<file path="src/rtl/call_return_ctrl.sv">
// rtl/call_return_ctrl.sv - CALL/RET sequencer driving an external return stack.
// Optional sticky overflow/underflow flags enabled by CALLRET_ERR_FLAGS_EN.
module call_return_ctrl #(
  parameter int WIDTH      = 18,
  parameter int DEPTH_LOG2 = 15
) (
  input  logic                  clk,
  input  logic                  rst,
  input  logic                  is_call,
  input  logic                  is_ret,
  input  logic [WIDTH-1:0]      pc_plus1,
  input  logic [WIDTH-1:0]      call_target,
  input  logic [WIDTH-1:0]      stack_top,
  output logic                  push,
  output logic                  pop,
  output logic [WIDTH-1:0]      stack_pc,
  output logic [WIDTH-1:0]      next_pc,
  output logic                  next_pc_valid,
  output logic                  stall,
  output logic [DEPTH_LOG2:0]   depth,
  output logic                  overflow,
  output logic                  underflow
);

  typedef enum logic [1:0] {IDLE, CALL_DONE, RET_WAIT} state_t;

  localparam logic [DEPTH_LOG2:0] CAPACITY = {1'b1, {DEPTH_LOG2{1'b0}}};

  state_t             state, state_n;
  logic [WIDTH-1:0]   target_q, target_n;
  logic               fall_q, fall_n;
  logic               push_n, pop_n, valid_n;
  logic [WIDTH-1:0]   stack_pc_n, next_pc_n;
  logic [DEPTH_LOG2:0] depth_n;
  logic               ovf_q, ovf_n, unf_q, unf_n;

  always_comb begin
    state_n    = state;
    target_n   = target_q;
    fall_n     = fall_q;
    push_n     = 1'b0;
    pop_n      = 1'b0;
    valid_n    = 1'b0;
    stack_pc_n = stack_pc;
    next_pc_n  = next_pc;
    depth_n    = depth;
    ovf_n      = ovf_q;
    unf_n      = unf_q;
    case (state)
      IDLE: begin
        // CALL has priority; a simultaneous RET is simply dropped.
        if (is_call) begin
          state_n  = CALL_DONE;
          target_n = call_target;
          if (depth != CAPACITY) begin
            push_n     = 1'b1;
            stack_pc_n = pc_plus1;
            depth_n    = depth + 1'b1;
          end else begin
`ifdef CALLRET_ERR_FLAGS_EN
            ovf_n = 1'b1;
`endif
          end
        end else if (is_ret) begin
          state_n = RET_WAIT;
          if (depth != '0) begin
            pop_n   = 1'b1;
            depth_n = depth - 1'b1;
            fall_n  = 1'b0;
          end else begin
            // Empty stack: fall through to the instruction after the RET.
            fall_n   = 1'b1;
            target_n = pc_plus1;
`ifdef CALLRET_ERR_FLAGS_EN
            unf_n = 1'b1;
`endif
          end
        end
      end
      CALL_DONE: begin
        next_pc_n = target_q;
        valid_n   = 1'b1;
        state_n   = IDLE;
      end
      RET_WAIT: begin
        next_pc_n = fall_q ? target_q : stack_top;
        valid_n   = 1'b1;
        state_n   = IDLE;
      end
      default: state_n = IDLE;
    endcase
  end

  always_ff @(posedge clk) begin
    if (rst) begin
      state         <= IDLE;
      target_q      <= '0;
      fall_q        <= 1'b0;
      push          <= 1'b0;
      pop           <= 1'b0;
      next_pc_valid <= 1'b0;
      stack_pc      <= '0;
      next_pc       <= '0;
      depth         <= '0;
      ovf_q         <= 1'b0;
      unf_q         <= 1'b0;
    end else begin
      state         <= state_n;
      target_q      <= target_n;
      fall_q        <= fall_n;
      push          <= push_n;
      pop           <= pop_n;
      next_pc_valid <= valid_n;
      stack_pc      <= stack_pc_n;
      next_pc       <= next_pc_n;
      depth         <= depth_n;
      ovf_q         <= ovf_n;
      unf_q         <= unf_n;
    end
  end

  assign stall     = (state != IDLE);
  assign overflow  = ovf_q;
  assign underflow = unf_q;

endmodule

</file>
<file path="config.mk">
export PLATFORM = asap7
export DESIGN_NAME = call_return_ctrl
export DESIGN_NICKNAME = d
export VERILOG_FILES = /design/src/rtl/call_return_ctrl.sv
export SDC_FILE = /design/constraint.sdc
export NUM_CORES = 1
export LEC_CHECK = 0
export ABC_AREA = 0
export BUFFER_PORTS_ARGS = -buffer_cell BUFx4_ASAP7_75t_R
export CAP_MARGIN = 20
export CORE_ASPECT_RATIO = 0.7
export CORE_MARGIN = 2
export CORE_UTILIZATION = 59
export CORNER = BC
export CTS_CLUSTER_DIAMETER = 5
export DETAILED_ROUTE_END_ITERATION = 8
export PLACE_DENSITY = 0.93
export REMOVE_ABC_BUFFERS = 1
export SLEW_MARGIN = 20
export SYNTH_ARGS = -nofsm -noshare
export SYNTH_HDL_FRONTEND = slang
export SYNTH_SLANG_ARGS = --single-unit
</file>
<file path="constraint.sdc">
# times in ps, capacitances in fF
create_clock -name clk -period 530 [get_ports clk]
set_clock_uncertainty 15 [all_clocks]
set_input_delay 106 -clock clk [delete_from_list [all_inputs] [get_ports clk]]
set_output_delay 106 -clock clk [all_outputs]
set_load 3 [all_outputs]
</file>
==> results of run 1 <==
==> critical path, stage by stage <==
cell     delay [ps]
BUFx4            32
INVx1            55
AO21x1           32
AO21x1           61
OR2x6            46
NAND2x1          15
OA211x2          21
==> cell usage in the layout (no fill, tap or decap), drive strengths merged, types with 13 or more instances in the layout <==
| cell | synthesis | final |
|---|---|---|
| NAND2 | 63 | 63 |
| AO21 | 31 | 31 |
| OA211 | 38 | 38 |
| AO32 | 18 | 18 |
| BUF | 41 | 132 |
| AND2 | 30 | 30 |
| INV | 65 | 68 |
| DFFHQN | 76 | 76 |
| OR2 | 23 | 23 |
| XNOR2 | 13 | 13 |
==> per-stage QoR <==
step | total power [uW] | area [um2] | hold slack [ps]
2_1_floorplan | 497 | 55.8 | 28.7
3_3_place_gp | 567 | 69.4 | 27.9
3_5_place_dp | 571 | 69.4 | 28.2
4_1_cts | 706 | 71.0 | 28.6
5_1_grt | 725 | 71.4 | 30.1
6_report | 705 | 71.4 | 28.4
==> cells by family (layout without fill, tap and decap cells) <==
kind of cell	Yosys count	in the layout	share of synthesized area
fa+ha+maj	1	1	0.00344
buf+inv	106	200	0.110
other cells	1	2	0.000736
compound gates	111	111	0.206
xor+xnor	16	16	0.0432
flops	76	76	0.373
simple gates	169	169	0.263
==> cell usage after synthesis, drive strengths merged, types with 2 or more instances <==
| master | n | area share |
|---|---|---|
| DFFHQN | 76 | 0.37 |
| INV | 65 | 0.048 |
| NAND2 | 63 | 0.093 |
| BUF | 41 | 0.062 |
| OA211 | 38 | 0.075 |
| AO21 | 31 | 0.046 |
| AND2 | 30 | 0.044 |
| OR2 | 23 | 0.035 |
| AO32 | 18 | 0.035 |
| XNOR2 | 13 | 0.035 |
| AND4 | 12 | 0.021 |
| AND3 | 11 | 0.016 |
| OR3 | 11 | 0.016 |
| OR5 | 7 | 0.014 |
| OA21 | 6 | 0.010 |
| OAI21 | 6 | 0.012 |
| AOI21 | 4 | 0.0079 |
| NOR2 | 4 | 0.0059 |
| OR4 | 4 | 0.0069 |
| AND5 | 3 | 0.0088 |
| AO22 | 3 | 0.0066 |
| XOR2 | 3 | 0.0081 |
| AO221 | 2 | 0.0049 |
==> layout make-up <==
class / instances / area share
Multi-Input combinational cell: 297 / 0.430
Tie cell: 2 / 0.00123
Clock buffer: 13 / 0.0192
Sequential cell: 76 / 0.311
Clock inverter: 3 / 0.00347
Inverter: 65 / 0.0398
Timing Repair Buffer: 119 / 0.171
Tap cell: 60 / 0.0245
==> registers in the layout (all words and copies together) (netlist names) <==
| name | cells |
|---|---|
| next_pc | 18 |
| stack_pc | 18 |
| target_q | 18 |
| depth | 16 |
| state | 2 |
| fall_q | 1 |
| next_pc_valid | 1 |
| pop | 1 |
| push | 1 |
==> worst paths after layout <==
path | start | to | slack (ps) | cells after the start
max | is_call | stack_pc[1] | 155 | 7
max reg2reg | depth[6] | stack_pc[7] | 212 | 6
min reg2reg | next_pc[6] | next_pc[6] | 28 | 2
min | next_pc[6] | next_pc[6] | 28 | 2
==> power groups by stage <==
stage	registers, uW	logic, uW	clock network, uW
4_1_cts	298	267	142
6_report	298	266	141
3_5_place_dp	305	266	0
3_3_place_gp	304	262	0
2_1_floorplan	300	198	0
5_1_grt	300	277	148
==> routing by layer <==
layer | track usage | vias to the layer above
M4 | 0.0426 | 64
M3 | 0.142 | 340
M1 | - | 1792
M7 | 0 | -
M2 | 0.187 | 2360
M6 | 0 | 0
M5 | 0.0308 | 0
==> impl_metrics.env, run 1 <==
export IMPL_drt_iter0_markers=125
export IMPL_regArea_um2=22.2
export IMPL_final_nets=629
export IMPL_area_delta_synth_final_pct=20.1
export IMPL_setup_violations=0
export IMPL_drt_pass1_iterations=4
export IMPL_numCtsBuffers=9
export IMPL_finalMaxSlewViolations=0
export IMPL_root_buffer="BUFx4"
export IMPL_fillers=472
export IMPL_tightest_slew_ps=141
export IMPL_power_internal_uw=472
export IMPL_required_ps=553
export IMPL_antenna_left=0
export IMPL_die_y_um=12.4
export IMPL_multiInputGateArea_um2=30.7
export IMPL_post_route_util=0.738
export IMPL_port_buffer_count=113
export IMPL_cts_tree="built"
export IMPL_grt_max_degree=43
export IMPL_period_needed_ps=375
export IMPL_hold_viol_final=0
export IMPL_layout_drive_gt1_share=0.437
export IMPL_min_path_type="reg2reg"
export IMPL_start_util=0.614
export IMPL_ys_types=34
export IMPL_critPathCaptureType="flip-flop"
export IMPL_swShare=0.331
export IMPL_crit_type="in2reg"
export IMPL_dp_cells=617
export IMPL_fin_crit_sh=0.708
export IMPL_cp_arrival_ps=399
export IMPL_powerDensity_mw_per_mm2=9890
export IMPL_drv_cap=0
export IMPL_post_cts_resized=0
export IMPL_post_drt_wl_per_cell_um=2.13
export IMPL_fmax_ghz=2.67
export IMPL_die_w_um=16.0
export IMPL_yosys_warnings=1
export IMPL_p_clk_frac=0.200
export IMPL_place_congestion=0.572
export IMPL_cts_sinks=76
export IMPL_status="finished clean"
export IMPL_ir_drop_mv=2.32
export IMPL_grt_pass1_wl_um=2090
export IMPL_pwr_share_comb=0.378
export IMPL_synth_area_um2=59.4
export IMPL_overflow=0
export IMPL_power_switching_uw=233
export IMPL_start_kind="primary input"
export IMPL_top_layer="M5"
export IMPL_dieArea_um2=198
export IMPL_wl_m3_um=556
export IMPL_synthArstFlopShare=0
export IMPL_h_tree_depth=3
export IMPL_grt_setup_unrepaired="false"
export IMPL_wl_m4_um=185
export IMPL_synth_seq_area_share=0.373
export IMPL_cts_buffer_depth=2
export IMPL_clk_pin_slew_ps=18
export IMPL_pre_cts_ws_ps=116
export IMPL_layout_setup_ws_ps=155
export IMPL_diodes=0
export IMPL_viasPerCell=7.17
export IMPL_m2_length_um=531
export IMPL_cts_setup_buffers=0
export IMPL_critPathMaxFanout=42
export IMPL_gr_usage_all_layers=0.0819
export IMPL_setup_tns_ps=0
export IMPL_max_slew_margin_rel=0.560
export IMPL_syn_inst=480
export IMPL_p_leak_uw=0.0474
export IMPL_grt_pass1_vias=4091
export IMPL_num_vias=4556
export IMPL_final_cell_count_no_fill=635
export IMPL_cts_hold_buf=0
export IMPL_ys_ff_latch=76
export IMPL_syn_area_per_cell_um2=0.124
export IMPL_num_rows=30
export IMPL_core_um2=96.7
export IMPL_drcViolationCount=0
export IMPL_ios=116
export IMPL_clock_latency_ps=48
export IMPL_synthFlopType="DFFHQNx1"
export IMPL_wirelength_um=1350
export IMPL_power_frac_seq=0.423
export IMPL_hpwl_um=1010
No activity file was read; power rests on OpenSTA's default activity.
==> run 2: changes to the inputs <==
--- a/config.mk
+++ b/config.mk
@@ -5,16 +5,16 @@
 export SDC_FILE = /design/constraint.sdc
 export NUM_CORES = 1
 export LEC_CHECK = 0
-export ABC_AREA = 0
+export ABC_AREA = 1
 export BUFFER_PORTS_ARGS = -buffer_cell BUFx4_ASAP7_75t_R
 export CAP_MARGIN = 20
 export CORE_ASPECT_RATIO = 0.7
 export CORE_MARGIN = 2
-export CORE_UTILIZATION = 59
+export CORE_UTILIZATION = 56
 export CORNER = BC
 export CTS_CLUSTER_DIAMETER = 5
 export DETAILED_ROUTE_END_ITERATION = 8
-export PLACE_DENSITY = 0.93
+export PLACE_DENSITY = 0.87
 export REMOVE_ABC_BUFFERS = 1
 export SLEW_MARGIN = 20
 export SYNTH_ARGS = -nofsm -noshare
==> constraint.sdc (replaced) <==
# times in ps, capacitances in fF
create_clock -name clk -period 361 [get_ports clk]
set_clock_uncertainty 15 [all_clocks]
set_input_delay 72.2 -clock clk [delete_from_list [all_inputs] [get_ports clk]]
set_output_delay 72.2 -clock clk [all_outputs]
set_load 3 [all_outputs]
==> run 2 against run 1 <==
  * Final area grew 17%
  * Synthesized area grew 19%
  * Largest power group is now combinational logic
  * Synthesized cell count grew 21%
  * Die area grew 18%
  * Clock power grew 100%
  * Via count grew 12%
  * Combinational power grew 70%
  * Non-clock buffer count grew 2
  * Sequential power grew 34%
  * Highest routed layer unchanged
  * Routed wire length grew 14%
  * Critical endpoint is now stack_pc[13]
==> impl_metrics.env, run 2 <==
export IMPL_viasPerCell=6.78
export IMPL_layout_drive_gt1_share=0.429
export IMPL_netlist_top_cells_count="INVx1, DFFHQNx1, AOI21x1"
export IMPL_synth_simple_area_share=0.215
export IMPL_syn_inst=582
export IMPL_synthAdderAreaFrac=0.00288
export IMPL_ios=116
export IMPL_grt_max_degree=35
export IMPL_fmax_ghz=3.81
export IMPL_drv_cap=0
export IMPL_mostFrequentLayoutCell="BUFx4"
export IMPL_synth_top_area_frac=0.313
export IMPL_cp_arrival_ps=288
export IMPL_critPathMaxFanout=30
export IMPL_core_um2=123
export IMPL_yosysMostFrequentCell="INVx1"
export IMPL_critPathSlowestCell="DFFHQNx1"
export IMPL_dieArea_um2=234
export IMPL_h_tree_depth=3
export IMPL_post_drt_wl_per_cell_um=2.05
export IMPL_num_rows=34
export IMPL_cts_sinks=76
export IMPL_finalMaxSlewViolations=0
export IMPL_fillers=647
export IMPL_drcViolationCount=0
export IMPL_critPathCaptureType="flip-flop"
export IMPL_yosys_warnings=1
export IMPL_grt_pass1_wl_um=2450
export IMPL_whs_ps=22.6
export IMPL_numCtsBuffers=9
export IMPL_ys_ff_latch=76
export IMPL_cp_cell_sequence="NAND2x2 > INVx1 > NAND3x1 > NOR2x2 > AOI21x1 > BUFx3 > OA21x2"
export IMPL_grt_pass1_vias=4858
export IMPL_start_kind="flip-flop"
export IMPL_synth_compound_area_frac=0.274
export IMPL_p_leak_uw=0.0532
export IMPL_min_path_type="reg2reg"
export IMPL_path_delay_family="flip-flops"
export IMPL_diodes=0
export IMPL_m4_usage=0.0332
export IMPL_syn_area_per_cell_um2=0.122
export IMPL_die_w_um=17.5
export IMPL_die_y_um=13.4
export IMPL_cts_setup_buffers=0
export IMPL_synth_comb_area_leader="compound AO/OA/AOI/OAI gates"
export IMPL_final_cell_mix="BUFx4, INVx1, DFFHQNx1, AOI21x1, AND2x2"
export IMPL_status="finished clean"
export IMPL_fin_crit_sh=0.727
export IMPL_crit_type="reg2reg"
export IMPL_ys_types=36
export IMPL_num_vias=5091
export IMPL_final_cell_count_no_fill=751
export IMPL_setup_violations=0
export IMPL_cts_buffer_depth=2
export IMPL_drt_pass1_iterations=4
export IMPL_place_congestion=0.585
export IMPL_ir_drop_mv=3.58
export IMPL_clk_pin_slew_ps=19
export IMPL_powerDensity_mw_per_mm2=13600
export IMPL_period_needed_ps=262
export IMPL_top_usage_layer="M2"
export IMPL_synth_area_um2=70.9
export IMPL_port_buffer_count=113
export IMPL_cts_hold_buf=0
export IMPL_max_stage_delay_ps=63
export IMPL_setup_tns_ps=0
export IMPL_synth_xor_area_frac=0.0726
export IMPL_synth_seq_area_share=0.313
export IMPL_critPathBufInv=2
export IMPL_gr_usage_all_layers=0.0807
export IMPL_cts_tree="built"
export IMPL_grtUsagem2=0.170
export IMPL_start_util=0.577
export IMPL_final_nets=737
export IMPL_antenna_left=0
export IMPL_required_ps=387
export IMPL_drt_iter0_markers=75
export IMPL_area_delta_synth_final_pct=17.7
export IMPL_clock_latency_ps=48
export IMPL_use_m3=0.160
export IMPL_synth_area_leaders="DFFHQNx1, AOI21x1, INVx1"
export IMPL_hpwl_um=1210
export IMPL_max_slew_margin_rel=0.697
export IMPL_reg_top3="next_pc (18), stack_pc (18), target_q (18)"
export IMPL_synthArstFlopShare=0
export IMPL_post_cts_resized=0
export IMPL_regArea_um2=22.2
export IMPL_wirelength_um=1540
export IMPL_synth_area_leader_cell="DFFHQNx1"
export IMPL_multiInputGateArea_um2=40.1
export IMPL_synthFlopType="DFFHQNx1"
export IMPL_grt_setup_unrepaired="false"
export IMPL_root_buffer="BUFx4"
export IMPL_dp_cells=735
export IMPL_hold_viol_final=0
export IMPL_overflow=0
export IMPL_tightest_slew_ps=97.1
## run 2: report_power, final
group          internal [uW]  switching [uW]  total, uW
Clock                    160             123        283
Combinational            217             235        453
Sequential               363            36.9        399
## run 2: final cells by class
cell class              instances  share of cell area
well taps                      68              0.0238
clock inverters                 3             0.00297
tie cells                       2             0.00105
flip-flops and latches         76               0.266
repair buffers                121               0.148
clock buffers                  13              0.0252
multi-input cells             368               0.480
inverters                     100              0.0536
## run 2: cells by family (layout without fill, tap and decap cells)
family,Yosys count,count (layout)
fa+ha+maj,1,1
other cells,1,2
xor+xnor,32,32
buf+inv,137,237
simple gates,156,156
flops,76,76
compound gates,179,179
## run 2: routing by layer
layer	vias to the layer above	wire, um
M7	-	0
M1	2030	-
M6	0	0
M3	295	729
M5	0	84
M4	90	165
M2	2676	563
## run 2: worst register-to-register path, stage by stage (launching register included)
cell      delay, ps
DFFHQNx1         63
NAND2x2          26
INVx1            12
NAND3x1          16
NOR2x2           15
AOI21x1          27
BUFx3            43
OA21x2           39
## run 2: through the flow
| stage | power [uW] | util | instance area, um2 | worst slack [ps] |
|---|---|---|---|---|
| final | 1140 | 0.679 | 83.5 | 98.5 |
| after global routing | 1170 | 0.679 | 83.5 | 91.4 |
| after CTS | 1140 | 0.679 | 83.5 | 104 |
| after detailed placement | 864 | 0.660 | 81.1 | 65.6 |
| after global placement | 858 | 0.660 | 81.1 | 67.1 |
| after floorplan | 759 | - | 66.8 | 89.1 |
## run 2: path summary, 6_finish.rpt
check	slack (ps)	startpoint	cells after the start	to
setup / recovery	99	depth[0]	7	stack_pc[13]
hold / removal	23	target_q[0]	1	target_q[0]
setup reg to reg	99	depth[0]	7	stack_pc[13]
hold reg to reg	23	target_q[0]	1	target_q[0]
